## src/rtl/cpu_seq_ctrl_if.sv

```systemverilog
// Data-memory request bus between the sequencer and data memory.
// Ports: master drives req/we/addr/wdata; slave drives rdata/ready.
interface cpu_seq_ctrl_if;
  logic        dmem_req;
  logic        dmem_we;
  logic [15:0] dmem_addr;
  logic [31:0] dmem_wdata;
  logic [31:0] dmem_rdata;
  logic        dmem_ready;

  modport master (
    output dmem_req, dmem_we, dmem_addr, dmem_wdata,
    input  dmem_rdata, dmem_ready
  );

  modport slave (
    input  dmem_req, dmem_we, dmem_addr, dmem_wdata,
    output dmem_rdata, dmem_ready
  );
endinterface

```

## src/rtl/cpu_seq_ctrl.sv

```systemverilog
// Multicycle sequencer: FETCH/DECODE/EXEC/MEM/WB/HALT, owns the PC.
// Ports: clk, rst (async high), imem_data, pc, ir, reg_ra*/reg_rd*,
//   alu_s1/s2, alu_dest, alu_pc_new, dmem (bus master), reg_we/wa/wdata,
//   halted, mem_err, state. Macro CPU_SEQ_PERF_EN adds cycle_cnt and
//   retired_cnt counters.
module cpu_seq_ctrl #(
  parameter logic [15:0] PC_RESET     = 16'h0000,
  parameter logic [5:0]  HALT_OPCODE  = 6'h3F,
  parameter int unsigned DMEM_TIMEOUT = 255
) (
  input  logic           clk,
  input  logic           rst,
  input  logic [31:0]    imem_data,
  output logic [15:0]    pc,
  output logic [31:0]    ir,
  output logic [4:0]     reg_ra1,
  output logic [4:0]     reg_ra2,
  input  logic [31:0]    reg_rd1,
  input  logic [31:0]    reg_rd2,
  output logic [31:0]    alu_s1,
  output logic [31:0]    alu_s2,
  input  logic [31:0]    alu_dest,
  input  logic [15:0]    alu_pc_new,
  cpu_seq_ctrl_if.master dmem,
  output logic           reg_we,
  output logic [4:0]     reg_wa,
  output logic [31:0]    reg_wdata,
  output logic           halted,
  output logic           mem_err,
  output logic [2:0]     state
`ifdef CPU_SEQ_PERF_EN
  ,
  output logic [31:0]    cycle_cnt,
  output logic [31:0]    retired_cnt
`endif
);

  typedef enum logic [2:0] {
    S_FETCH  = 3'd0,
    S_DECODE = 3'd1,
    S_EXEC   = 3'd2,
    S_MEM    = 3'd3,
    S_WB     = 3'd4,
    S_HALT   = 3'd5
  } st_e;

  localparam int TW  = (DMEM_TIMEOUT > 1) ?
                       $clog2(DMEM_TIMEOUT + 1) : 1;
  localparam int TW1 = TW + 1;

  st_e         st_q;
  logic [15:0] pc_q;
  logic [15:0] pcn_q;
  logic [31:0] ir_q;
  logic [31:0] s1_q;
  logic [31:0] s2_q;
  logic        req_q;
  logic        we_q;
  logic        reg_we_q;
  logic [4:0]  reg_wa_q;
  logic [31:0] reg_wdata_q;
  logic        halted_q;
  logic        mem_err_q;
  logic [TW-1:0] cnt_q;

  logic [5:0]  op;
  logic        is_mem;
  logic        is_br;
  logic        wb_en;
  logic [4:0]  wa_sel;
  logic [TW:0] cnt_inc;
  logic        tmo_hit;

  assign op      = ir_q[31:26];
  assign is_mem  = (op == 6'd5) || (op == 6'd6);
  assign is_br   = (op >= 6'd7) && (op <= 6'd15);
  assign cnt_inc = {1'b0, cnt_q} + TW1'(1);
  // A zero timeout never matches, so MEM waits forever.
  assign tmo_hit = (DMEM_TIMEOUT != 0) &&
                   (cnt_inc == TW1'(DMEM_TIMEOUT));

  always_comb begin
    wb_en  = 1'b0;
    wa_sel = ir_q[20:16];
    unique case (1'b1)
      (op == 6'd0): begin
        wb_en  = 1'b1;
        wa_sel = ir_q[15:11];
      end
      (op >= 6'd1 && op <= 6'd4): begin
        wb_en  = 1'b1;
        wa_sel = ir_q[25:21];
      end
      (op == 6'd16): begin
        wb_en  = 1'b1;
        wa_sel = ir_q[20:16];
      end
      default: ;
    endcase
  end

  always_ff @(posedge clk or posedge rst) begin
    if (rst) begin
      st_q        <= S_FETCH;
      pc_q        <= PC_RESET;
      pcn_q       <= '0;
      ir_q        <= '0;
      s1_q        <= '0;
      s2_q        <= '0;
      req_q       <= 1'b0;
      we_q        <= 1'b0;
      reg_we_q    <= 1'b0;
      reg_wa_q    <= '0;
      reg_wdata_q <= '0;
      halted_q    <= 1'b0;
      mem_err_q   <= 1'b0;
      cnt_q       <= '0;
    end else begin
      reg_we_q <= 1'b0;
      unique case (st_q)
        S_FETCH: begin
          ir_q <= imem_data;
          st_q <= S_DECODE;
        end
        S_DECODE: begin
          s1_q <= reg_rd1;
          s2_q <= reg_rd2;
          if (op == HALT_OPCODE) begin
            st_q     <= S_HALT;
            halted_q <= 1'b1;
          end else begin
            st_q <= S_EXEC;
          end
        end
        S_EXEC: begin
          pcn_q       <= alu_pc_new;
          reg_wdata_q <= alu_dest;
          if (is_mem) begin
            st_q  <= S_MEM;
            req_q <= 1'b1;
            we_q  <= (op == 6'd6);
            cnt_q <= '0;
          end else begin
            st_q     <= S_WB;
            reg_we_q <= wb_en;
            reg_wa_q <= wa_sel;
          end
        end
        S_MEM: begin
          if (dmem.dmem_ready) begin
            req_q <= 1'b0;
            we_q  <= 1'b0;
            cnt_q <= '0;
            st_q  <= S_WB;
            if (op == 6'd5) begin
              reg_we_q    <= 1'b1;
              reg_wa_q    <= ir_q[20:16];
              reg_wdata_q <= dmem.dmem_rdata;
            end
          end else if (tmo_hit) begin
            req_q     <= 1'b0;
            we_q      <= 1'b0;
            cnt_q     <= '0;
            mem_err_q <= 1'b1;
            halted_q  <= 1'b1;
            st_q      <= S_HALT;
          end else begin
            cnt_q <= cnt_inc[TW-1:0];
          end
        end
        S_WB: begin
          // Branch/jump only redirects when the target differs.
          if (is_br && (pcn_q != pc_q))
            pc_q <= pcn_q;
          else
            pc_q <= pc_q + 16'd1;
          st_q <= S_FETCH;
        end
        S_HALT: st_q <= S_HALT;
        default: begin
          st_q  <= S_FETCH;
          req_q <= 1'b0;
          we_q  <= 1'b0;
        end
      endcase
    end
  end

`ifdef CPU_SEQ_PERF_EN
  logic [31:0] cyc_q;
  logic [31:0] ret_q;

  always_ff @(posedge clk or posedge rst) begin
    if (rst) begin
      cyc_q <= '0;
      ret_q <= '0;
    end else begin
      if ((st_q != S_HALT) && (cyc_q != '1))
        cyc_q <= cyc_q + 32'd1;
      if ((st_q == S_WB) && (ret_q != '1))
        ret_q <= ret_q + 32'd1;
    end
  end

  assign cycle_cnt   = cyc_q;
  assign retired_cnt = ret_q;
`endif

  assign pc              = pc_q;
  assign ir              = ir_q;
  assign reg_ra1         = ir_q[25:21];
  assign reg_ra2         = ir_q[20:16];
  assign alu_s1          = s1_q;
  assign alu_s2          = s2_q;
  assign dmem.dmem_req   = req_q;
  assign dmem.dmem_we    = we_q;
  assign dmem.dmem_addr  = s1_q[15:0] + ir_q[15:0];
  assign dmem.dmem_wdata = s2_q;
  assign reg_we          = reg_we_q;
  assign reg_wa          = reg_wa_q;
  assign reg_wdata       = reg_wdata_q;
  assign halted          = halted_q;
  assign mem_err         = mem_err_q;
  assign state           = st_q;

endmodule

```

## src/flat_wrapper.sv

```systemverilog
// flat-port wrapper written by rule: the top's interface ports become plain ports
module cpu_seq_ctrl_flat 
#(
  parameter logic [15:0] PC_RESET     = 16'h0000,
  parameter logic [5:0]  HALT_OPCODE  = 6'h3F,
  parameter int unsigned DMEM_TIMEOUT = 255
)
  (clk, rst, imem_data, pc, ir, reg_ra1, reg_ra2, reg_rd1, reg_rd2, alu_s1, alu_s2, alu_dest, alu_pc_new, reg_we, reg_wa, reg_wdata, halted, mem_err, state, dmem_dmem_req, dmem_dmem_we, dmem_dmem_addr, dmem_dmem_wdata, dmem_dmem_rdata, dmem_dmem_ready);
  cpu_seq_ctrl_if dmem_i ();
  input  logic clk;
  input  logic rst;
  input  logic [31:0] imem_data;
  output logic [15:0] pc;
  output logic [31:0] ir;
  output logic [4:0] reg_ra1;
  output logic [4:0] reg_ra2;
  input  logic [31:0] reg_rd1;
  input  logic [31:0] reg_rd2;
  output logic [31:0] alu_s1;
  output logic [31:0] alu_s2;
  input  logic [31:0] alu_dest;
  input  logic [15:0] alu_pc_new;
  output logic reg_we;
  output logic [4:0] reg_wa;
  output logic [31:0] reg_wdata;
  output logic halted;
  output logic mem_err;
  output logic [2:0] state;
  output wire logic [$bits(dmem_i.dmem_req)-1:0] dmem_dmem_req;
  output wire logic [$bits(dmem_i.dmem_we)-1:0] dmem_dmem_we;
  output wire logic [$bits(dmem_i.dmem_addr)-1:0] dmem_dmem_addr;
  output wire logic [$bits(dmem_i.dmem_wdata)-1:0] dmem_dmem_wdata;
  input wire logic [$bits(dmem_i.dmem_rdata)-1:0] dmem_dmem_rdata;
  input wire logic [$bits(dmem_i.dmem_ready)-1:0] dmem_dmem_ready;
  assign dmem_dmem_req = dmem_i.dmem_req;
  assign dmem_dmem_we = dmem_i.dmem_we;
  assign dmem_dmem_addr = dmem_i.dmem_addr;
  assign dmem_dmem_wdata = dmem_i.dmem_wdata;
  assign dmem_i.dmem_rdata = dmem_dmem_rdata;
  assign dmem_i.dmem_ready = dmem_dmem_ready;
  cpu_seq_ctrl #(.PC_RESET(PC_RESET), .HALT_OPCODE(HALT_OPCODE), .DMEM_TIMEOUT(DMEM_TIMEOUT)) u_core (.clk(clk), .rst(rst), .imem_data(imem_data), .pc(pc), .ir(ir), .reg_ra1(reg_ra1), .reg_ra2(reg_ra2), .reg_rd1(reg_rd1), .reg_rd2(reg_rd2), .alu_s1(alu_s1), .alu_s2(alu_s2), .alu_dest(alu_dest), .alu_pc_new(alu_pc_new), .dmem(dmem_i), .reg_we(reg_we), .reg_wa(reg_wa), .reg_wdata(reg_wdata), .halted(halted), .mem_err(mem_err), .state(state));
endmodule
```

## config.mk

```make
export PLATFORM = asap7
export DESIGN_NAME = cpu_seq_ctrl_flat
export DESIGN_NICKNAME = d
export VERILOG_FILES = /design/src/rtl/cpu_seq_ctrl_if.sv /design/src/rtl/cpu_seq_ctrl.sv /design/src/flat_wrapper.sv
export SDC_FILE = /design/constraint.sdc
export NUM_CORES = 1
export LEC_CHECK = 0
export ABC_CLOCK_PERIOD_IN_PS = 1240
export BUFFER_PORTS_ARGS = -buffer_cell BUFx2_ASAP7_75t_R
export CAP_MARGIN = 20
export CORE_MARGIN = 1.5
export CORE_UTILIZATION = 55
export CORNER = TC
export CTS_CLUSTER_DIAMETER = 25
export DETAILED_ROUTE_END_ITERATION = 16
export PLACE_DENSITY = 0.86
export SLEW_MARGIN = 20
export SYNTH_ARGS = -nofsm -noshare
export SYNTH_HDL_FRONTEND = slang
export SYNTH_SLANG_ARGS = --single-unit
```

## constraint.sdc

```tcl
# times in ps, capacitances in fF
create_clock -name clk -period 1240 [get_ports clk]
set_clock_uncertainty 20 [all_clocks]
set_input_delay 62 -clock clk [delete_from_list [all_inputs] [get_ports clk]]
set_output_delay 62 -clock clk [all_outputs]
set_load 2 [all_outputs]
```

==> key figures, run 1 <==
Drt
  – DRT iter0 DRCs: 353
  – Vias per cell: 6.80
  – DR pass1 iterations: 4
  – WL M2: 1300 µm
  – M3 wire length: 2200 µm
  – M4 wire length: 673 µm
  – Final ANT Viol Nets: 0
  – Drt total wl: 4430 µm
  – Via Count: 13500
  – Routed wire per std cell: 2.23 µm
  – DRC: 0

Worst setup path
  – Slowest cell on crit path: DFFASRHQNx1
  – Worst setup EP type: primary output
  – Critical path arrival: 454 ps
  – Worst r2r src: u_core.pc[15]
  – Worst reg-to-reg setup slack: 779 ps
  – Top cell family by delay on the critical path: compound AO/OA/AOI/OAI gates
  – Setup crit start: u_core.alu_s1[1]
  – CP Max Fanout: 4
  – Critical path startpoint category: register
  – Reg2reg end: u_core.pc[15]
  – Worst reg2reg path depth: 6
  – Worst setup path class: register to primary output
  – Crit-path cells: INVx1 > FAx1 > MAJx2 > OAI21x1 > AO221x1 > AO32x1 > AO32x1 > XOR2x2 > BUFx2
  – WP buf/inv: 2
  – Slowest Stage Delay on Critical Path: 78 ps
  – CP most frequent cell: AO32x1
  – Req. time, crit path: 1158 ps

STA
  – Fin Setup TNS: 0 ps
  – Final hold vios: 2
  – Worst-Margin Slew: 241 ps
  – Final setup violation count: 0
  – Tmin final: 536 ps
  – RSZ-0062 raised after global routing: no
  – Post-route clock period utilization: 0.432
  – Slew HR: 0.245
  – F_max: 1870 MHz
  – Hold_ws: -0.996 ps
  – Fin. max-slew vios: 0

Final layout
  – Cell area after layout: 209 µm²
  – Area taken by multi-input logic gates: 68.2 µm²
  – Nets: 2032
  – Area growth syn-to-layout: 36.9%
  – Share of cells above drive strength 1: 0.532
  – Antenna diode count: 0
  – Sequential standard cell area: 68.6 µm²
  – Fillers: 1181

Pwr
  – Pwr dens: 6240 nW/µm²
  – Lkg Pwr: 153 nW
  – Max IR drop VDD: 3.43 mV

Worst hold path
  – Worst hold path type: input port to asynchronous set/reset pin

Die
  – I/O pins: 394
  – Die W: 19.6 µm
  – Core area: 274 µm²
  – Die height: 19.6 µm
  – Row cnt: 61
  – Die Footprint: 386 µm²
  – Initial core utilization: 0.557

Global route
  – Vias in the first global route: 12600
  – Largest net degree at the start of global routing: 130
  – First-pass GRT wire length: 6680 µm
  – GRT overflow: 0
  – GRT Overall Usage: 0.134

Placement
  – Placed inst area: 185 µm²
  – Port Buffers: 393
  – Gpl congestion: 0.593
  – Dpl hpwl: 3010 µm

Synth
  – Yosys Warn Count: 1
  – Synth Flop Type: DFFASRHQNx1
  – Post-Synthesis Cells: 1130
  – Sequential element share of the synthesized area: 0.450
  – Seq cells post-synth: 181
  – Synth async-reset ratio: 1.00
  – Area of the mapped netlist: 152 µm²
  – Syn avg cell area: 0.135 µm²
  – Count of different cell masters after synthesis: 37

Job
  – Max Cap Viol: 0

Clocking
  – CTS tree: built
  – Deepest clock path buffer count: 2
  – Sink Count: 181
  – Reg clk slew, reported paths: 19 ps
  – CTS root buf: BUFx4
  – H-tree Lvls: 4
  – Post-CTS Hold Buffers: 226
  – # resized after CTS: 0
  – CTS buffer count: 17
  – Setup bufs post-CTS: 0
  – Worst-skew pair later-pin latency: 87 ps

Status
  – Failing checks: negative hold slack
  – Outcome: finished with violations
[per-stage QoR]
stage | total power, mW | setup slack [ps] | hold slack [ps] | std cells | utilization
3_5_place_dp | 1.13 | 785 | 36.4 | 1725 | 0.677
6_report | 1.30 | 704 | -0.996 | 1986 | 0.762
3_3_place_gp | 1.12 | 788 | 36.2 | 1725 | 0.677
5_1_grt | 1.34 | 690 | 3.66 | 1986 | 0.762
4_1_cts | 1.28 | 711 | 6.03 | 1982 | 0.758
2_1_floorplan | 0.952 | 664 | 33.7 | 1310 | -
[logic make-up after synthesis]
kind of cell             synth area share
other                            0.000287
AND/OR/NAND/NOR                     0.198
AO/OA/AOI/OAI                       0.192
flip-flops                          0.450
buffers and inverters               0.102
adder cells (fa/ha/maj)           0.00736
XOR/XNOR                           0.0505
[report_power, final]
part / total [mW] / switching, mW / internal (mW)
clock network: 0.142 / 0.0729 / 0.0694
registers: 0.393 / 0.0950 / 0.298
logic: 0.768 / 0.374 / 0.394
[worst register-to-register path: cells and delay by family, from the launching register on]
family          cells  stage delay [ps]
compound gates      1              110
simple gates        4              196
flops               1               80
xor+xnor            1               39
[worst max-delay path by stage]
stage / slack [ps] / cells past startpoint / endpoint
floorplan: 664 / 1 / u_core.alu_s1[0]
global placement: 788 / 6 / u_core.pc[15]
detailed placement: 785 / 6 / u_core.pc[15]
CTS: 711 / 9 / dmem_dmem_addr[14]
global route: 690 / 9 / dmem_dmem_addr[14]
finish: 704 / 9 / dmem_dmem_addr[14]
[layer usage]
| layer | part of all wire | vias to the layer above | track usage |
|---|---|---|---|
| M5 | 0.058 | 2 | 0.0455 |
| M4 | 0.15 | 248 | 0.0667 |
| M6 | 0.00023 | 0 | 0 |
| M7 | 0 | - | 0 |
| M2 | 0.29 | 7131 | 0.266 |
| M3 | 0.50 | 1277 | 0.279 |
| M1 | - | 4841 | - |
[placed cells by master (no fill, tap or decap), types with 6 or more instances in the layout]
master       instances
INVx1              178
BUFx10              17
XNOR2x2             13
AND2x2              78
OR2x2               12
AO22x1              12
AOI21x1              6
DFFASRHQNx1        181
XOR2x2              35
OA211x2             24
OAI21x1             11
NAND2x1            129
AND3x1               9
AOI211x1             8
OR3x1               63
OR4x1                9
AO21x1              36
TIEHIx1            181
NOR2x1              24
MAJx2                7
BUFx2              619
OR5x1                6
OA21x2             159
[synthesized netlist by cell type, types with 12 or more instances]
library cell  number  share of area
NAND2x1          129          0.074
OR2x2             12         0.0069
XOR2x2            35          0.037
OR3x1             63          0.036
AO22x1            12          0.010
OA211x2           24          0.018
AO21x1            36          0.021
BUFx2            100          0.048
AND2x2            78          0.045
NOR2x1            24          0.014
INVx1            179          0.051
DFFASRHQNx1      181           0.45
OA21x2           159           0.11
XNOR2x2           13          0.014
[flip-flops by register name (all words and copies together), names as in the netlist]
signal	cells
u_core.reg_wdata	32
u_core.halted	1
u_core.mem_err	1
u_core.state	3
u_core.dmem.dmem_we	1
u_core.cnt_q	8
u_core.pcn_q	16
u_core.reg_wa	5
u_core.alu_s1	32
u_core.alu_s2	32
u_core.ir	32
u_core.reg_we	1
u_core.dmem.dmem_req	1
u_core.pc	16
[final cells by class]
class | instances | area share
Tie cell | 181 | 0.0379
Timing Repair Buffer | 627 | 0.224
Clock buffer | 19 | 0.0179
Clock inverter | 12 | 0.00971
Tap cell | 122 | 0.0170
Inverter | 180 | 0.0380
Multi-Input combinational cell | 664 | 0.327
Sequential cell | 181 | 0.329
Power figures use the tool's default switching activity.
==> run 2, diff against run 1 <==
- ABC_CLOCK_PERIOD_IN_PS: 1240 -> 520
- CORE_UTILIZATION: 55 -> 53
- PLACE_DENSITY: 0.86 -> 0.83
- clock period: 1240 -> 520 ps (I/O delays scaled with it)
==> run 2 against run 1 <==
Against the previous run: the run now ends clean; worst hold slack better by 7.0 ps; final cell count grew 18%; critical path depth did not move; non-clock buffer count rose by 359; first-iteration DRC count is 1.1% higher; flip-flop and latch count unchanged; core utilization up 6.9 points; die area is 3.2% higher; critical path type unchanged; critical endpoint unchanged; largest power group unchanged.
==> key figures, run 2 (synthesis gave the netlist of run 1 again) <==
Drt
  – DRC: 0 (unchanged)
  – DRT iter0 DRCs: 357 (+1.1%)
  – DR pass1 iterations: 4 (unchanged)
  – Vias per cell: 6.73 (-1.0%)
  – Final ANT Viol Nets: 0 (unchanged)
  – Drt total wl: 5560 µm (+26%)
  – Via Count: 15800 (+17%)
  – Routed wire per std cell: 2.37 µm (+6.2%)

Pwr
  – Max IR drop VDD: 8.25 mV (+140%)
  – Logic pwr share: 0.623 (+0.034)
  – Switching Power: 1.44 mW (+170%)
  – Switching Share: 0.417 (+0.000635)
  – Sequential share of power: 0.275 (-0.026)
  – Int Power: 2.01 mW (+160%)
  – Clock power share: 0.103 (-0.006)
  – Lkg Pwr: 178 nW (+17%)
  – Design Power: 3.45 mW (+160%)
  – Pwr dens: 14700 nW/µm² (+140%)

Clocking
  – Deepest clock path buffer count: 2 (unchanged)
  – CTS tree: built
  – Sink Count: 181 (unchanged)
  – Setup bufs post-CTS: 0 (unchanged)
  – CTS root buf: BUFx4
  – # resized after CTS: 0 (unchanged)
  – Worst-skew pair later-pin latency: 88 ps (about the same)
  – CTS buffer count: 17 (unchanged)
  – H-tree Lvls: 4 (unchanged)
  – Post-CTS Hold Buffers: 356 (+58%)
  – Reg clk slew, reported paths: 21 ps (+2 ps)

Worst setup path
  – CP most frequent cell: AO32x1
  – Req. time, crit path: 474 ps (-684 ps)
  – Critical path arrival: 466 ps (+12 ps)
  – Slowest Stage Delay on Critical Path: 86 ps (+8 ps)
  – Worst setup path class: register to primary output
  – Critical path startpoint category: register
  – Slowest cell on crit path: DFFASRHQNx1
  – Worst r2r src: u_core.pc[15]
  – Crit-path cells: NOR2x1 > FAx1 > MAJx2 > OAI21x1 > AO221x1 > AO32x1 > AO32x1 > XOR2x2 > BUFx2
  – Setup crit start: u_core.alu_s1[0]
  – Worst setup EP type: primary output
  – Worst reg-to-reg setup slack: 76 ps (-702 ps)
  – CP Max Fanout: 5 (+1)

Die
  – I/O pins: 394 (unchanged)
  – Initial core utilization: 0.539 (-0.0177)
  – Row cnt: 62 (+1.6%)
  – Core area: 283 µm² (+3.3%)
  – Die Footprint: 398 µm² (+3.2%)
  – Die W: 20.0 µm (+1.6%)
  – Die height: 20.0 µm (+1.6%)

Worst hold path
  – Worst hold path type: input port to register
  – Min-delay src: reg_rd2[13]

STA
  – F_max: 1950 MHz
  – Tmin final: 512 ps
  – Slew HR: 0.230 (-0.0151)
  – Post-route clock period utilization: 0.984
  – Worst-Margin Slew: 246 ps (+4.82 ps)
  – Fin. max-slew vios: 0 (unchanged)
  – Final setup violation count: 0 (unchanged)
  – Final hold vios: 0 (-2)

Final layout
  – Cell area after layout: 235 µm² (+13%)
  – Fillers: 1015 (-14%)
  – Share of cells above drive strength 1: 0.607 (+0.0758)
  – Nets: 2391 (+18%)
  – Sequential standard cell area: 68.6 µm² (unchanged)
  – Area growth syn-to-layout: 54.2%
  – Util after Layout: 0.831 (+0.0687)
  – Area taken by multi-input logic gates: 68.2 µm² (unchanged)
  – Most common cell after layout, fill and taps aside: BUFx2
  – Antenna diode count: 0 (unchanged)
  – Most frequent cells in the layout: 977 x BUFx2, 181 x DFFASRHQNx1, 181 x TIEHIx1

Placement
  – Port Buffers: 393 (unchanged)
  – Gpl congestion: 0.600 (+1.3%)
  – Placed inst area: 186 µm² (+0.34%)
  – Dpl hpwl: 3050 µm (+1.5%)

Global route
  – GRT overflow: 0 (unchanged)
  – Largest net degree at the start of global routing: 128 (-1.5%)
  – Vias in the first global route: 13300 (+4.8%)
  – First-pass GRT wire length: 7050 µm (+5.5%)
  – GRT Overall Usage: 0.136 (+0.00256)

Job
  – Max Cap Viol: 0 (unchanged)

Status
  – Outcome: finished, final reports clean
[run 2: cell count changes in the layout (fill, tap and decap cells not counted)]
cell          previous run  this run
INVx4                    2         1
BUFx10                  17        18
BUFx24                   2         0
INVx6                    4         3
CKINVDCx6p67             3         4
INVx3                    1         0
CKINVDCx8                0         2
BUFx6f                   4         2
BUFx2                  619       977
BUFx3                    2         6
INVx5                    2         4
INVx8                    1         0
[run 2: final cells by class]
class,count,area share
multi-input cells,664,0.290
repair buffers,986,0.307
tie cells,181,0.0337
clock buffers,19,0.0159
well taps,124,0.0154
clock inverters,13,0.0118
flip-flops and latches,181,0.292
inverters,180,0.0338
[run 2: per-stage QoR]
stage / instances / hold WS (ps) / TNS, ps / worst slack (ps)
6_report: 2348 / 6.01 / 0 / 8.12
3_3_place_gp: 1732 / 33.2 / 0 / 95.3
3_5_place_dp: 1732 / 33.3 / 0 / 87.4
5_1_grt: 2348 / 2.43 / -5.88 / -5.88
2_1_floorplan: 1310 / 16.7 / 0 / 146
4_1_cts: 2120 / -21.8 / 0 / 29.7
[run 2: metal layers]
metal  vias up  global-route usage  wire length [µm]
M6           0                   0                 0
M3        1737               0.286              2770
M4         349              0.0628               895
M5           0              0.0493               385
M1        5561                   -                 -
M2        8152               0.270              1510
M7           -                   0                 0
[run 2: worst paths after layout]
check | cells after the start | to
setup / recovery | 9 | dmem_dmem_addr[14]
hold / removal | 6 | u_core.alu_s2[13]
setup reg to reg | 7 | u_core.pc[8]
hold reg to reg | 1 | u_core.halted
max in group asynchronous | 7 | u_core.alu_s1[8]
min in group asynchronous | 6 | u_core.reg_wdata[7]
[run 2: power groups by stage]
stage	registers, mW	logic (mW)	clock network (mW)
2_1_floorplan	0.879	1.39	0
3_3_place_gp	0.931	1.73	0
3_5_place_dp	0.935	1.75	0
4_1_cts	0.926	1.97	0.352
5_1_grt	0.956	2.21	0.364
6_report	0.949	2.15	0.354
[run 2: critical path, delay by kind of cell, from the launching register on]
kind	cells	cell delay, ps
compound gates	4	124
flops	1	86
fa+ha+maj	2	78
xor+xnor	1	36
simple gates	1	29
buf+inv	1	21
==> run 3, diff against run 2 <==
- ABC_CLOCK_PERIOD_IN_PS: 520 -> 655
- CORE_UTILIZATION: 53 -> 55
- PLACE_DENSITY: 0.83 -> 0.86
- clock period: 520 -> 655 ps (I/O delays scaled with it)
==> run 3 against run 2 <==
Against the previous run: total power shrank 21%; sequential share of layout area grew 0.50 points; critical endpoint unchanged; core utilization is 1.3 points higher; largest cell class unchanged; via count increased by 2.0%.
==> key figures, run 3 (synthesis gave the netlist of run 1 again) <==
Status
  – Outcome: finished, final reports clean

Placement
  – Gpl congestion: 0.601 (+0.15%)
  – Placed instance count: 1727 (-0.29%)
  – Dpl hpwl: 3000 µm (-1.9%)
  – Placed inst area: 186 µm² (-0.24%)
  – Port Buffers: 393 (unchanged)

STA
  – Post-route clock period utilization: 0.820
  – Final hold vios: 0 (unchanged)
  – Fin Setup TNS: 0 ps (unchanged)
  – Worst-Margin Slew: 240 ps (-5.82 ps)
  – Slew HR: 0.249 (+0.0182)
  – Final setup violation count: 0 (unchanged)
  – RSZ-0062 raised after global routing: no
  – Tmin final: 537 ps
  – F_max: 1860 MHz
  – Fin. max-slew vios: 0 (unchanged)

Clocking
  – CTS tree: built
  – Setup bufs post-CTS: 0 (unchanged)
  – # resized after CTS: 0 (unchanged)
  – H-tree Lvls: 4 (unchanged)
  – Post-CTS Hold Buffers: 352 (-1.1%)
  – Reg clk slew, reported paths: 19 ps (-2 ps)
  – CTS root buf: BUFx4
  – Deepest clock path buffer count: 2 (unchanged)
  – CTS buffer count: 17 (unchanged)
  – Worst-skew pair later-pin latency: 92 ps (+3 ps)
  – Sink Count: 181 (unchanged)

Pwr
  – Clock power share: 0.098 (-0.005)
  – Switching Power: 1.15 mW (-20%)
  – Lkg Pwr: 175 nW (-1.7%)
  – Logic pwr share: 0.624 (about the same)
  – Int Power: 1.58 mW (-22%)
  – Pwr dens: 11800 nW/µm² (-20%)
  – Sequential share of power: 0.278 (+0.003)
  – Switching Share: 0.421 (+0.00454)
  – Max IR drop VDD: 6.96 mV (-16%)

Drt
  – Drt total wl: 5790 µm (+4.0%)
  – DRC: 0 (unchanged)
  – Routed wire per std cell: 2.52 µm (+6.2%)
  – DRT iter0 DRCs: 465 (+30%)
  – Vias per cell: 7.01 (+4.1%)
  – Via Count: 16100 (+2.0%)
  – DR pass1 iterations: 4 (unchanged)
  – Final ANT Viol Nets: 0 (unchanged)

Final layout
  – Cell area after layout: 231 µm² (-1.7%)
  – Most common cell after layout, fill and taps aside: BUFx2
  – Antenna diode count: 0 (unchanged)
  – Fillers: 956 (-5.8%)
  – Fin cells: 2300 (-2.0%)
  – Nets: 2346 (-1.9%)
  – Area growth syn-to-layout: 51.6%
  – Share of cells above drive strength 1: 0.599 (-0.00829)
  – Most frequent cells in the layout: 933 x BUFx2, 181 x DFFASRHQNx1, 181 x TIEHIx1

Worst setup path
  – Req. time, crit path: 602 ps (+128 ps)
  – Crit-path cells: NOR2x1 > FAx1 > MAJx2 > OAI21x1 > AO221x1 > AO32x1 > AO32x1 > XOR2x2 > BUFx2
  – Worst setup path class: register to primary output
  – CP Max Fanout: 5 (unchanged)
  – Slowest Stage Delay on Critical Path: 89 ps (+3 ps)
  – Critical path startpoint category: register
  – CP most frequent cell: AO32x1
  – Worst setup EP type: primary output
  – Critical path arrival: 484 ps (+18 ps)
  – Slowest cell on crit path: DFFASRHQNx1

Job
  – Max Cap Viol: 0 (unchanged)

Global route
  – First-pass GRT wire length: 7210 µm (+2.2%)
  – GRT overflow: 0 (unchanged)
  – Vias in the first global route: 13600 (+2.6%)
  – Largest net degree at the start of global routing: 130 (+1.6%)
  – GRT Overall Usage: 0.146 (+0.00948)

Die
  – Die Footprint: 386 µm² (-3.1%)
  – Die height: 19.6 µm (-1.6%)
  – Initial core utilization: 0.557 (+0.0177)
  – Die W: 19.6 µm (-1.6%)
  – Row cnt: 61 (-1.6%)
  – Core area: 274 µm² (-3.2%)
  – I/O pins: 394 (unchanged)

Worst hold path
  – Worst hold path type: input port to asynchronous set/reset pin
## run 3: changes by cell type in the layout (fill, tap and decap cells not counted), sizes merged
cell	previous run	this run
INV	187	188
BUF	1005	961
CKINVDC	6	3
## run 3: layer usage
metal  global-route usage  wire (µm)  up-vias
M7                      0          0        -
M6                      0          0        0
M5                 0.0557        446        0
M4                 0.0723       1010      416
M3                  0.304       2880     2005
M2                  0.285       1460     8224
M1                      -          -     5469
## run 3: area by class of cell
class / count / area [µm²] / area share
clock buffer: 20 / 3.82 / 0.0165
clock inverter: 11 / 1.74 / 0.00751
inverter: 180 / 7.93 / 0.0343
multi-input combinational: 664 / 68.2 / 0.295
sequential: 181 / 68.6 / 0.297
tap: 122 / 3.56 / 0.0154
tie: 181 / 7.92 / 0.0343
timing repair buffer: 941 / 69.3 / 0.300
## run 3: path summary, 6_finish.rpt
check | cells past startpoint | start | endpoint | slack, ps
setup / recovery | 9 | u_core.alu_s1[0] | dmem_dmem_addr[14] | 118
hold / removal | 4 | rst | u_core.reg_wdata[31] | 0.8
setup reg to reg | 6 | u_core.pc[0] | u_core.pc[15] | 189
hold reg to reg | 1 | u_core.mem_err | u_core.mem_err | 36
max in group asynchronous | 5 | rst | u_core.pc[6] | 433
min in group clk | 5 | alu_dest[26] | u_core.reg_wdata[26] | 2
## run 3: critical path: cells and delay by family, from the launching register on
family	cells	cell delay, ps
simple gates	1	34
buf+inv	1	21
compound gates	4	129
fa+ha+maj	2	84
xor+xnor	1	35
flops	1	89
## run 3: per-stage QoR
stage	setup WS, ps	utilization	power [mW]	hold WS [ps]
5_1_grt	110	0.844	2.78	-0.0318
6_report	118	0.844	2.73	0.845
4_1_cts	152	0.791	2.56	-14.7
2_1_floorplan	108	-	1.80	23.4
3_3_place_gp	203	0.677	2.11	35.8
3_5_place_dp	197	0.677	2.13	36.1
## run 3: power groups by stage
stage / clock network (mW) / registers [mW] / logic [mW]
after floorplan: 0 / 0.700 / 1.10
after global placement: 0 / 0.739 / 1.37
after detailed placement: 0 / 0.743 / 1.39
after CTS: 0.263 / 0.737 / 1.56
after global routing: 0.273 / 0.764 / 1.74
final: 0.267 / 0.759 / 1.70
